===== src/rtl/r2n_buffer_if.sv =====
// Block-in / row-out handshake bundle for the row-block to row-major buffer.
// master drives blocks and consumes rows; slave is the buffer side.
interface r2n_buffer_if #(
   parameter int WIDTH      = 16,
   parameter int ROW        = 256,
   parameter int COL        = 64,
   parameter int BLOCK_SIZE = 2,
   parameter int CHUNK_SIZE = 4
);
   localparam int BW = WIDTH * BLOCK_SIZE * CHUNK_SIZE;
   localparam int IW = $clog2(ROW);

   logic                   in_valid;
   logic                   in_ready;
   logic [BW-1:0]          in_block;
   logic                   out_valid;
   logic                   out_ready;
   logic [WIDTH*COL-1:0]   out_row;
   logic [IW-1:0]          out_row_idx;
   logic                   out_last;

   modport master (
      output in_valid, in_block, out_ready,
      input  in_ready, out_valid, out_row, out_row_idx, out_last
   );

   modport slave (
      input  in_valid, in_block, out_ready,
      output in_ready, out_valid, out_row, out_row_idx, out_last
   );
endinterface


===== src/rtl/r2n_buffer.sv =====
// Reassembles BLOCK_SIZE x CHUNK_SIZE tiles into full matrix rows using
// two ping-pong strip banks, one being filled while the other drains.
module r2n_buffer #(
   parameter int WIDTH      = 16,
   parameter int ROW        = 256,
   parameter int COL        = 64,
   parameter int BLOCK_SIZE = 2,
   parameter int CHUNK_SIZE = 4
) (
   input  logic           clk,
   input  logic           rst,
   input  logic           start,
   output logic           done,
   r2n_buffer_if.slave    bus
);
   localparam int NCB = COL / CHUNK_SIZE;
   localparam int NST = ROW / BLOCK_SIZE;
   localparam int CBW = (NCB > 1) ? $clog2(NCB) : 1;
   localparam int STW = $clog2(NST + 1);
   localparam int RRW = (BLOCK_SIZE > 1) ? $clog2(BLOCK_SIZE) : 1;
   localparam int IW  = $clog2(ROW);
   localparam int CW  = (COL > 1) ? $clog2(COL) : 1;

   typedef enum logic [1:0] {
      IDLE,
      RUN,
      DONE
   } state_t;

   state_t           state_q, state_d;
   logic             wr_bank_q, wr_bank_d;
   logic             rd_bank_q, rd_bank_d;
   logic [CBW-1:0]   colblk_q, colblk_d;
   logic [STW-1:0]   strip_q, strip_d;
   logic [RRW-1:0]   rd_row_q, rd_row_d;
   logic [IW-1:0]    rd_idx_q, rd_idx_d;
   logic [1:0]       full_q, full_d;

   logic [WIDTH-1:0] mem_q [2][BLOCK_SIZE][COL];

   logic             run;
   logic             acc;
   logic             cons;
   logic             last_cb;
   logic             last_row;
   logic             last_idx;
   logic [WIDTH*COL-1:0] row_w;

   assign run      = (state_q == RUN);
   assign last_cb  = (colblk_q == CBW'(NCB - 1));
   assign last_row = (rd_row_q == RRW'(BLOCK_SIZE - 1));
   assign last_idx = (rd_idx_q == IW'(ROW - 1));

   assign bus.in_ready    = run && !full_q[wr_bank_q]
                          && (strip_q < STW'(NST));
   assign bus.out_valid   = run && full_q[rd_bank_q];
   assign bus.out_row_idx = rd_idx_q;
   assign bus.out_last    = bus.out_valid && last_idx;
   assign bus.out_row     = row_w;
   assign done            = (state_q == DONE);

   assign acc  = bus.in_valid && bus.in_ready;
   assign cons = bus.out_valid && bus.out_ready;

   always_comb begin
      state_d   = state_q;
      wr_bank_d = wr_bank_q;
      rd_bank_d = rd_bank_q;
      colblk_d  = colblk_q;
      strip_d   = strip_q;
      rd_row_d  = rd_row_q;
      rd_idx_d  = rd_idx_q;
      full_d    = full_q;
      unique case (state_q)
         IDLE, DONE: begin
            if (start) begin
               state_d   = RUN;
               wr_bank_d = 1'b0;
               rd_bank_d = 1'b0;
               colblk_d  = '0;
               strip_d   = '0;
               rd_row_d  = '0;
               rd_idx_d  = '0;
               full_d    = '0;
            end
         end
         RUN: begin
            // Fill and drain always target different banks, so both apply.
            if (acc) begin
               colblk_d = colblk_q + 1'b1;
               if (last_cb) begin
                  full_d[wr_bank_q] = 1'b1;
                  colblk_d          = '0;
                  wr_bank_d         = ~wr_bank_q;
                  strip_d           = strip_q + 1'b1;
               end
            end
            if (cons) begin
               rd_row_d = rd_row_q + 1'b1;
               rd_idx_d = rd_idx_q + 1'b1;
               if (last_row) begin
                  full_d[rd_bank_q] = 1'b0;
                  rd_row_d          = '0;
                  rd_bank_d         = ~rd_bank_q;
               end
               if (last_idx) state_d = DONE;
            end
         end
         default: state_d = IDLE;
      endcase
   end

   always_ff @(posedge clk or posedge rst) begin
      if (rst) begin
         state_q   <= IDLE;
         wr_bank_q <= 1'b0;
         rd_bank_q <= 1'b0;
         colblk_q  <= '0;
         strip_q   <= '0;
         rd_row_q  <= '0;
         rd_idx_q  <= '0;
         full_q    <= '0;
      end else begin
         state_q   <= state_d;
         wr_bank_q <= wr_bank_d;
         rd_bank_q <= rd_bank_d;
         colblk_q  <= colblk_d;
         strip_q   <= strip_d;
         rd_row_q  <= rd_row_d;
         rd_idx_q  <= rd_idx_d;
         full_q    <= full_d;
      end
   end

   always_ff @(posedge clk) begin
      if (acc) begin
         for (int r = 0; r < BLOCK_SIZE; r++) begin
            for (int c = 0; c < CHUNK_SIZE; c++) begin
               mem_q[wr_bank_q][RRW'(r)][CW'(int'(colblk_q) * CHUNK_SIZE + c)]
                  <= bus.in_block[(r*CHUNK_SIZE+c)*WIDTH +: WIDTH];
            end
         end
      end
   end

   always_comb begin
      row_w = '0;
      for (int c = 0; c < COL; c++) begin
         row_w[WIDTH*COL-1-c*WIDTH -: WIDTH] = mem_q[rd_bank_q][rd_row_q][CW'(c)];
      end
   end
endmodule


===== src/flat_wrapper.sv =====
// flat-port wrapper written by rule: the top's interface ports become plain ports
module r2n_buffer_flat 
#(
   parameter int WIDTH      = 16,
   parameter int ROW        = 256,
   parameter int COL        = 64,
   parameter int BLOCK_SIZE = 2,
   parameter int CHUNK_SIZE = 4
)
  (clk, rst, start, done, bus_in_valid, bus_in_block, bus_out_ready, bus_in_ready, bus_out_valid, bus_out_row, bus_out_row_idx, bus_out_last);
  r2n_buffer_if #(.WIDTH(WIDTH), .ROW(ROW), .COL(COL), .BLOCK_SIZE(BLOCK_SIZE), .CHUNK_SIZE(CHUNK_SIZE)) bus_i ();
  input  logic clk;
  input  logic rst;
  input  logic start;
  output logic done;
  input wire logic [$bits(bus_i.in_valid)-1:0] bus_in_valid;
  input wire logic [$bits(bus_i.in_block)-1:0] bus_in_block;
  input wire logic [$bits(bus_i.out_ready)-1:0] bus_out_ready;
  output wire logic [$bits(bus_i.in_ready)-1:0] bus_in_ready;
  output wire logic [$bits(bus_i.out_valid)-1:0] bus_out_valid;
  output wire logic [$bits(bus_i.out_row)-1:0] bus_out_row;
  output wire logic [$bits(bus_i.out_row_idx)-1:0] bus_out_row_idx;
  output wire logic [$bits(bus_i.out_last)-1:0] bus_out_last;
  assign bus_i.in_valid = bus_in_valid;
  assign bus_i.in_block = bus_in_block;
  assign bus_i.out_ready = bus_out_ready;
  assign bus_in_ready = bus_i.in_ready;
  assign bus_out_valid = bus_i.out_valid;
  assign bus_out_row = bus_i.out_row;
  assign bus_out_row_idx = bus_i.out_row_idx;
  assign bus_out_last = bus_i.out_last;
  r2n_buffer #(.WIDTH(WIDTH), .ROW(ROW), .COL(COL), .BLOCK_SIZE(BLOCK_SIZE), .CHUNK_SIZE(CHUNK_SIZE)) u_core (.clk(clk), .rst(rst), .start(start), .done(done), .bus(bus_i));
endmodule

===== config.mk =====
export PLATFORM = asap7
export DESIGN_NAME = r2n_buffer_flat
export DESIGN_NICKNAME = d
export VERILOG_FILES = /design/src/rtl/r2n_buffer_if.sv /design/src/rtl/r2n_buffer.sv /design/src/flat_wrapper.sv
export SDC_FILE = /design/constraint.sdc
export NUM_CORES = 1
export LEC_CHECK = 0
export ABC_CLOCK_PERIOD_IN_PS = 206
export BUFFER_PORTS_ARGS = -buffer_cell BUFx2_ASAP7_75t_R
export CAP_MARGIN = 40
export CORE_AREA = 1 1 50.4 50.6
export CORNER = BC
export CTS_BUF_LIST = BUFx2_ASAP7_75t_R
export CTS_CLUSTER_DIAMETER = 8
export CTS_CLUSTER_SIZE = 30
export DETAILED_ROUTE_END_ITERATION = 16
export DIE_AREA = 0 0 51.4 51.6
export GPL_ROUTABILITY_DRIVEN = 0
export PLACE_DENSITY_LB_ADDON = 0.3
export SYNTH_ARGS = -nofsm -noshare
export SYNTH_HDL_FRONTEND = slang
export SYNTH_SLANG_ARGS = --single-unit

===== constraint.sdc =====
# times in ps, capacitances in fF
create_clock -name clk -period 206 [get_ports clk]
set_input_delay 10.3 -clock clk [delete_from_list [all_inputs] [get_ports clk]]
set_output_delay 10.3 -clock clk [all_outputs]
set_load 10 [all_outputs]

---- Word-level counts from Yosys, hierarchy flattened ----
Memory sizes are Yosys's and may differ from the RTL's.
Index checks and enable logic that the tools add are counted.
Widths: inputs -> output; s select.
word-level totals
  memories kept ........................... 1
  bits in writable memories ............... 2,048
  flip-flop bits (word level) ............. 27
  logic and storage cells ................. 6,271
memories
  memory        words  bits a word  rd ports  clocked after memory_dff  write ports  RTL line          text
  u_core.mem_q  2      1,024        1         0                         1            r2n_buffer.sv:39  logic [WIDTH-1:0] mem_q [2][BLOCK_SIZE][COL];
operators by class
  multiplexer cells ....................... 3,127
  bitwise logic cells ..................... 3,082
  magnitude comparators ................... 14
  $add $sub $neg .......................... 7
  eq/ne operators ......................... 10
  reductions and logical operators ........ 22
operators by type and width
  cell                 number
  $mux 1024            7
  $mux 1               3,086
  $or 1x1->1           3,072
  $demux 16 s6         4
  $mux 16              4
  $mux 8               4
  $pmux 8 s2           2
  $ge 6x7->1 const B   4
  $lt 6x1->1 const B   4
  $not 6->6            4
  $mux 2               9
  $add 8x1->8 const B  2
  $add 6x2->6 const B  2
  $logic_and 1x1->1    12
  $mux 4               3
  $ne 2x2->1 const B   5
  $reduce_and 3->1     3
  $eq 8x8->1 const B   1
  $lt 8x8->1 const B   1
  $pmux 2 s2           2
  $pmux 4 s2           1
  $reduce_and 4->1     2
  $add 6x1->6 const B  1
  $pmux 1 s2           3
  20 further kinds     24

---- Logic depth before layout (Yosys ltp) ----
Gate-level depths: netlist of run 1.
  word-level depth ........................ 12
  gate-level depth with buffers ........... 9

---- Least setup slack after synthesis of run 1 ----
OpenSTA, ideal clock, no wires.
  path type ............................... register to register
  start ................................... register u_core.wr_bank_q
  end ..................................... memory u_core.mem_q[0][1000] (netlist name)
  path buffers ............................ 2
  data required time ...................... 191.0 ps
  cell stages (with the launch flop) ...... 8
  data arrival time ....................... 202.3 ps
  path slack .............................. -11.4 ps
  path through ............................ DFFASRHQNx1 > INVx1 > AO21x1 > BUFx2 > AND5x2 > AND2x4 > BUFx4f > AO21x2
on the way
  word-level cells in the longest chain between the ends .. 11
ends and longest elaborated chain
  what                                                                        RTL line           text
  start: declaration                                                          r2n_buffer.sv:31   logic wr_bank_q, wr_bank_d;
  start signal: assignment                                                    r2n_buffer.sv:125  wr_bank_q <= wr_bank_d;
  $mux 1 (implied by the code) (2 in series)                                  r2n_buffer.sv:54   assign bus.in_ready = run && !full_q[wr_bank_q]
  $logic_not 1->1                                                             r2n_buffer.sv:54
  $logic_and 1x1->1                                                           r2n_buffer.sv:54
  $logic_and 1x1->1                                                           r2n_buffer.sv:55   && (strip_q < STW'(NST));
  $logic_and 1x1->1                                                           r2n_buffer.sv:62   assign acc = bus.in_valid && bus.in_ready;
  $mux 1                                                                      r2n_buffer.sv:136  if (acc) begin
  $mux 1024 (implied by the code)                                             r2n_buffer.sv:139  mem_q[wr_bank_q][RRW'(r)][CW'(int'(colblk_q) * CHUNK_SIZE + c)]
  $mux 1 (no source line) / $or 1x1->1 (equally long branches) (3 in series)  n/a
  end: declaration                                                            r2n_buffer.sv:39
Parallel ways exist; a longest one is shown, timed or not. The select of a mux whose other input is x is not followed.

---- Worst setup path in the final report of run 1 ----
  start ................................... register u_core.rd_bank_q
  end ..................................... output port bus_out_row[709]
on the way
  word-level cells in the longest chain between the ends .. 4
ends and longest elaborated chain
  what                      RTL line            text
  start: declaration        r2n_buffer.sv:32    logic rd_bank_q, rd_bank_d;
  start signal: assignment  r2n_buffer.sv:126   rd_bank_q <= rd_bank_d;
  $mem_v2 2x1024            n/a
  $mux 1024 (3 in series)   n/a
  end: declaration          flat_wrapper.sv:21  output wire logic [$bits(bus_i.out_row)-1:0] bus_out_row;
Every way passes these cells. The select of a mux whose other input is x is not followed.

==> reports/results.ini, run 1 <==
[outcome]
status=finished with violations
violations=negative setup slack

[drt]
ant_nets=0
drc=0
first_pass_iters=4
drt-wirelength-per-cell_um=2.71
drt-total-wl_mm=20.4
vias=52600
viasPerCell=7.00
drt_iter0_drc=1040

[setup_path]
critical_path.max_fanout=35
worst-path-buf-inv=4
max_stage_delay_ps=48
worstPathCellList=BUFx10 > BUFx6f > BUFx16f > NAND2x1 > OA211x2 > BUFx2
worstPathRequired_ps=196
cp_slowest_cell=DFFASRHQNx1
path_delay_family=buffers and inverters
worstSetupStartpointType=flip-flop
cp.arrival_ps=316
crit_type=flip-flop to primary output
endpoint_kind=primary output

[layout]
antenna_cells=0
register_area_sq_um=309
drive_above_1_share=0.423
nFillCells=11200
multiInputGateArea_sq_um=312
synthToLayoutAreaGrowth_pct=15.8
final_net_count=7101

[clock_network]
tritoncts=built
clockBufferDepth=3
clock_latency_ps=107
clkTransAtPathRegs_ps=46
numClockSinks=1051
htreeDepth=3
numCtsBuffers=98
cts_root_buffer=BUFx2

[floorplan]
dieArea_sq_mm=0.00265
die_w_um=51.4
start_util=0.298
core-area_sq_mm=0.00244
die_y_um=51.6
io_pins=1169
rows=183

[logic_synthesis]
synth_seq_cells=1051
async_flop_share=0.0257
synth_commonest_cells=1024 x DFFHQNx1, 967 x NAND2x1, 796 x BUFx2
synth_ff_type=DFFHQNx1
netlist_area_sq_um=726
yosysWarnings=2
avgSynthCellArea_sq_um=0.125
yosys.cell_count.top_type=DFFHQNx1
synth-seq-area-share=0.425
syn-instance-count=5793
yosys.area.top_type_share=0.411
synth_area_leaders=DFFHQNx1 41%, NAND2x1 12%, OA211x2 8.3%
yosysUniqueCellTypes=35
yosys.area.top_type=DFFHQNx1

[timing]
finalCritPeriodShare=1.58
setup_ws_ps=-120
tightest_slew_ps=113
setup_viol=1556
drv_slew=0
rsz0062_at_grt=true
finalHoldViolCount=0
finalClockSkew_ps=10.7
post-route-min-period_ps=326
fmax_ghz=3.07
relSlewSlack=0.647

[placed_design]
post-dp-hpwl_mm=14.3
pre_cts_ws_ps=-40.9
io_buffer_count=592

[global_routing]
grt_pass1_wl_mm=28.9
grtUsageTotal=0.0883
grt_max_degree=71
grt_pass1_vias=46700
grt.overflow.total=0

[pwr]
irDropWorstVdd_uv=30700
cellLeakagePower_nw=560
finalPower_w=0.0430
pwr_density_cell_mw_per_mm2=51100

[flow_run]
cap_violations=0

[worst_hold_path]
min_path_type=input port to flip-flop

report_power, final:
group | internal [W] | switching, W
logic | 0.00971 | 0.0145
registers | 0.0124 | 0.00215
clock network | 0.00106 | 0.00323
total | 0.0232 | 0.0199
cell type report:
cell class / instances / share of cell area
Clock inverter: 82 / 0.0159
Tie cell: 539 / 0.0280
Tap cell: 458 / 0.0159
Timing Repair Buffer: 1526 / 0.165
Multi-Input combinational cell: 3210 / 0.371
Clock buffer: 102 / 0.00884
Sequential cell: 1051 / 0.367
Inverter: 542 / 0.0283
state kept, by name (all words and copies together) (netlist names), 2 cells and up:
name,count
u_core.full_q,2
u_core.colblk_q,4
u_core.strip_q,8
u_core.bus.out_row_idx,8
u_core.mem_q,1024
u_core.state_q,2
worst paths after layout:
kind | from | endpoint | slack [ps] | depth (start not counted)
min in group asynchronous | rst | u_core.bus.out_row_idx[1] | 24 | 11
worst min register to register | u_core.mem_q[1][797] | u_core.mem_q[1][797] | 46 | 2
worst min-delay path | bus_in_block[3] | u_core.mem_q[0][627] | 22 | 10
max in group asynchronous | rst | u_core.colblk_q[3] | 148 | 11
worst max-delay path | u_core.rd_bank_q | bus_out_row[709] | -120 | 6
worst max register to register | u_core.colblk_q[1] | u_core.mem_q[0][724] | -51 | 7
routing by layer:
layer | vias up | routed length, um | global-route usage
M7 | - | 0 | 0
M6 | 0 | 1 | 0
M5 | 2 | 771 | 0.0207
M4 | 745 | 1800 | 0.0251
M3 | 2903 | 9210 | 0.171
M2 | 28900 | 8600 | 0.215
M1 | 20000 | - | -
placed cells by master (no fill, tap or decap), types with 6 or more instances in the layout:
cell          count
AND2x2           11
AND3x1           12
AND4x1           12
AO21x1          366
AO21x2          229
AOI21x1          67
BUFx12f          14
BUFx2          1040
BUFx3           262
BUFx4f          103
BUFx6f          198
CKINVDCx5p33      8
DFFASRHQNx1      27
DFFHQNx1       1024
INVx1           537
INVx2            21
INVx3            12
INVx4            14
INVx5             8
INVx6             6
NAND2x1         935
NAND2x2          32
NOR2x1          518
OA211x2         519
OA21x2          453
OR3x1            13
OR4x1             6
TIEHIx1          27
TIELOx1         512
cells by family (layout without fill, tap and decap cells):
kind of cell | Yosys count | count (layout) | synth area share
AO/OA/AOI/OAI | 1644 | 1644 | 0.236
AND/OR/NAND/NOR | 1564 | 1564 | 0.190
buffers and inverters | 1530 | 2252 | 0.148
flip-flops | 1051 | 1051 | 0.425
other | 2 | 539 | 0.000120
XOR/XNOR | 2 | 2 | 0.000442
per-stage QoR:
step / cells / util / instance area (sq um) / hold WS [ps] / TNS, ps
after floorplan: 6330 / - / 751 / 13.9 / -1226
after global placement: 6771 / 0.315 / 767 / 33.5 / -22883
after detailed placement: 6771 / 0.315 / 767 / 34.0 / -23690
after CTS: 7495 / 0.341 / 832 / 0.119 / -89436
after global routing: 7510 / 0.345 / 841 / 0.0898 / -102444
final: 7510 / 0.345 / 841 / 22.2 / -80545
worst reg2reg max path: stages, from the launching register on:
cell and delay (ps):
DFFASRHQNx1 62, INVx2 20, OR3x1 25, OR4x2 43
BUFx6f 23, BUFx6f 33, NAND2x1 21, OA21x2 17
repair_timing:
item / 4_1_cts / 5_1_grt
hold buffers: 534 / 10
cloned: 1 / 2
pin swaps: 2 / 53
setup buffers: 5 / 3
endpoints found under the hold margin: 1078 / 14
gates resized for setup: 196 / 237
endpoints found under the setup margin: 1553 / 1560
Note: power is estimated with default switching activity, not from simulation.
==> run 2: changes to the inputs <==
--- a/config.mk
+++ b/config.mk
@@ -17,6 +17,7 @@
 export DIE_AREA = 0 0 51.4 51.6
 export GPL_ROUTABILITY_DRIVEN = 0
 export PLACE_DENSITY_LB_ADDON = 0.3
+export SETUP_SLACK_MARGIN = 30.0
 export SYNTH_ARGS = -nofsm -noshare
 export SYNTH_HDL_FRONTEND = slang
 export SYNTH_SLANG_ARGS = --single-unit
==> run 2 against run 1 <==
The flow still finishes with violations (negative setup slack); first-iteration DRC count up 11%; critical path depth unchanged; via count increased by 0.13%; wire length rose by 0.26%; register-to-register slack better by 7 ps; final area grew 1.9%; combinational power is essentially flat; final cell count grew 0.11%; clock skew is 4.7 ps lower; fmax increased by 0.46%; critical path type unchanged.
==> reports/results.ini, run 2 (synthesized netlist as in run 1, its figures left out) <==
[outcome]
status=finished with violations  ; unchanged
violations=negative setup slack  ; unchanged

[layout]
mostFrequentLayoutCell=DFFHQNx1  ; was BUFx2
drive_above_1_share=0.465  ; was 0.423
synthToLayoutAreaGrowth_pct=17.9  ; was 15.8%
final_net_count=7111  ; was 7101
largest_register_ffs=1024  ; unchanged
antenna_cells=0  ; unchanged
layout_common_cells=1024 x DFFHQNx1, 1022 x BUFx2, 865 x NAND2x1  ; was 1040 x BUFx2, 1024 x DFFHQNx1, 935 x NAND2x1
regMostFlops=u_core.mem_q  ; unchanged

[floorplan]
die_w_um=51.4  ; unchanged
core-area_sq_mm=0.00244  ; unchanged
io_pins=1169  ; unchanged
dieArea_sq_mm=0.00265  ; unchanged
start_util=0.298  ; unchanged
die_y_um=51.6  ; unchanged
rows=183  ; unchanged

[drt]
viasPerCell=7.00  ; about the same
top_layer_used=M6  ; unchanged
drt_iter0_drc=1159  ; was 1040
wl_m3_mm=9.52  ; was 9.21 mm
drt-m2-wl_mm=8.20  ; was 8.60 mm
m4_length_mm=1.96  ; was 1.80 mm
drc=0  ; unchanged
drt-wirelength-per-cell_um=2.72  ; was 2.71 um
drt-total-wl_mm=20.4  ; about the same
ant_nets=0  ; unchanged
vias=52700  ; was 52600
first_pass_iters=4  ; unchanged

[clock_network]
clock_latency_ps=103  ; was 107 ps
clockBufferDepth=3  ; unchanged
numClockSinks=1051  ; unchanged
cts_root_buffer=BUFx2  ; unchanged
htreeDepth=3  ; unchanged
numCtsBuffers=96  ; was 98
clkTransAtPathRegs_ps=53  ; was 46 ps
tritoncts=built  ; unchanged

[timing]
finalHoldViolCount=0  ; unchanged
rsz0062_at_grt=true  ; unchanged
tightest_slew_ps=108  ; was 113 ps
finalClockSkew_ps=5.97  ; was 10.7 ps
holdWs_ps=23.6  ; was 22.2 ps
setup_ws_ps=-119  ; was -120 ps
finalCritPeriodShare=1.58  ; about the same
post-route-min-period_ps=325  ; was 326 ps
setup_viol=1540  ; was 1556
fmax_ghz=3.08  ; was 3.07 GHz
relSlewSlack=0.663  ; was 0.647
drv_slew=0  ; unchanged

[setup_path]
worstPathCellList=BUFx6f > BUFx12f > BUFx12f > NAND2x1 > OA211x2 > BUFx6f  ; was BUFx10 > BUFx6f > BUFx16f > NAND2x1 > OA211x2 > BUFx2
max_stage_delay_ps=54  ; was 48 ps
worst-path-buf-inv=4  ; unchanged
worstSetupStartpointType=flip-flop  ; unchanged
crit_type=flip-flop to primary output  ; unchanged
cp_slowest_cell=DFFASRHQNx1  ; unchanged
worstPathRequired_ps=196  ; about the same
path_delay_family=buffers and inverters  ; unchanged
endpoint_kind=primary output  ; unchanged
cp.arrival_ps=314  ; was 316 ps
critical_path.max_fanout=25  ; was 35

[global_routing]
grt_max_degree=56  ; was 71
grt.overflow.total=0  ; unchanged
grt_pass1_wl_mm=29.2  ; was 28.9 mm
grtUsageTotal=0.0892  ; was 0.0883
grt_pass1_vias=46700  ; about the same

[pwr]
pwr_density_cell_mw_per_mm2=50500  ; was 51100 mW/mm^2
cellLeakagePower_nw=588  ; was 560 nW
irDropWorstVdd_uv=30400  ; was 30700 uV

[placed_design]
pre_cts_ws_ps=-38.5  ; was -40.9 ps
post-dp-hpwl_mm=14.6  ; was 14.3 mm
io_buffer_count=592  ; unchanged

[flow_run]
cap_violations=0  ; unchanged

[worst_hold_path]
min_path_type=input port to flip-flop  ; unchanged

-- run 2: changes by cell type in the layout (fill, tap and decap cells not counted), moves of 18 or more --
cell / change
BUFx2: -18
BUFx3: +77
BUFx4f: -80
BUFx6f: +49
NAND2x1: -70
NAND2x2: +70
NOR2x1: -223
NOR2x2: +223
-- run 2: final timing paths --
check                                startpoint                         to  slack [ps]  cells past startpoint
max                            u_core.rd_bank_q           bus_out_row[603]        -119                      6
min                            bus_in_block[15]       u_core.mem_q[0][767]          24                      9
max reg2reg                   u_core.state_q[0]       u_core.mem_q[0][897]         -44                      7
min reg2reg                u_core.mem_q[1][526]       u_core.mem_q[1][526]          45                      2
max in group asynchronous                   rst          u_core.strip_q[3]         132                     12
min in group asynchronous                   rst  u_core.bus.out_row_idx[3]          30                     12
-- run 2: area by class of cell --
type	instances	area, sq um
sequential	1051	309
clock buffer	110	8.02
inverter	542	23.8
timing repair buffer	1538	140
multi-input combinational	3210	329
tie	539	23.6
fill	11200	1580
clock inverter	70	10.6
tap	458	13.4
-- run 2: layer usage --
| metal | track usage | vias up |
|---|---|---|
| M7 | 0 | - |
| M2 | 0.209 | 28900 |
| M5 | 0.0208 | 2 |
| M1 | - | 20000 |
| M3 | 0.177 | 2963 |
| M6 | 0 | 0 |
| M4 | 0.0285 | 767 |
-- run 2: timing repair --
item / 4_1_cts / 5_1_grt
hold endpoints to repair: 1078 / 9
resized for setup: 295 / 65
pin swaps: 1 / 2
setup buffers: 0 / 2
hold buffers: 536 / 2
setup endpoints to repair: 1575 / 1575
-- run 2: power by group --
group          internal (W)  total, W  switching (W)
Clock               0.00104   0.00414        0.00310
Combinational       0.00991    0.0244         0.0145
Sequential           0.0124    0.0148        0.00237
Total                0.0233    0.0433         0.0200
-- run 2: worst min-delay path: stages --
cell	delay (ps)
BUFx2	11
BUFx2	12
BUFx2	12
BUFx2	12
BUFx2	12
BUFx2	12
BUFx2	15
BUFx2	30
OA21x2	23
-- run 2: per-stage QoR --
stage / power [W] / cells / area (sq um) / setup TNS (ps) / util
floorplan: 0.0344 / 6330 / 774 / -1072 / -
global placement: 0.0386 / 6798 / 790 / -22458 / 0.324
detailed placement: 0.0387 / 6798 / 790 / -23042 / 0.324
CTS: 0.0434 / 7514 / 855 / -87457 / 0.350
global route: 0.0446 / 7518 / 857 / -104605 / 0.351
finish: 0.0433 / 7518 / 857 / -75818 / 0.351
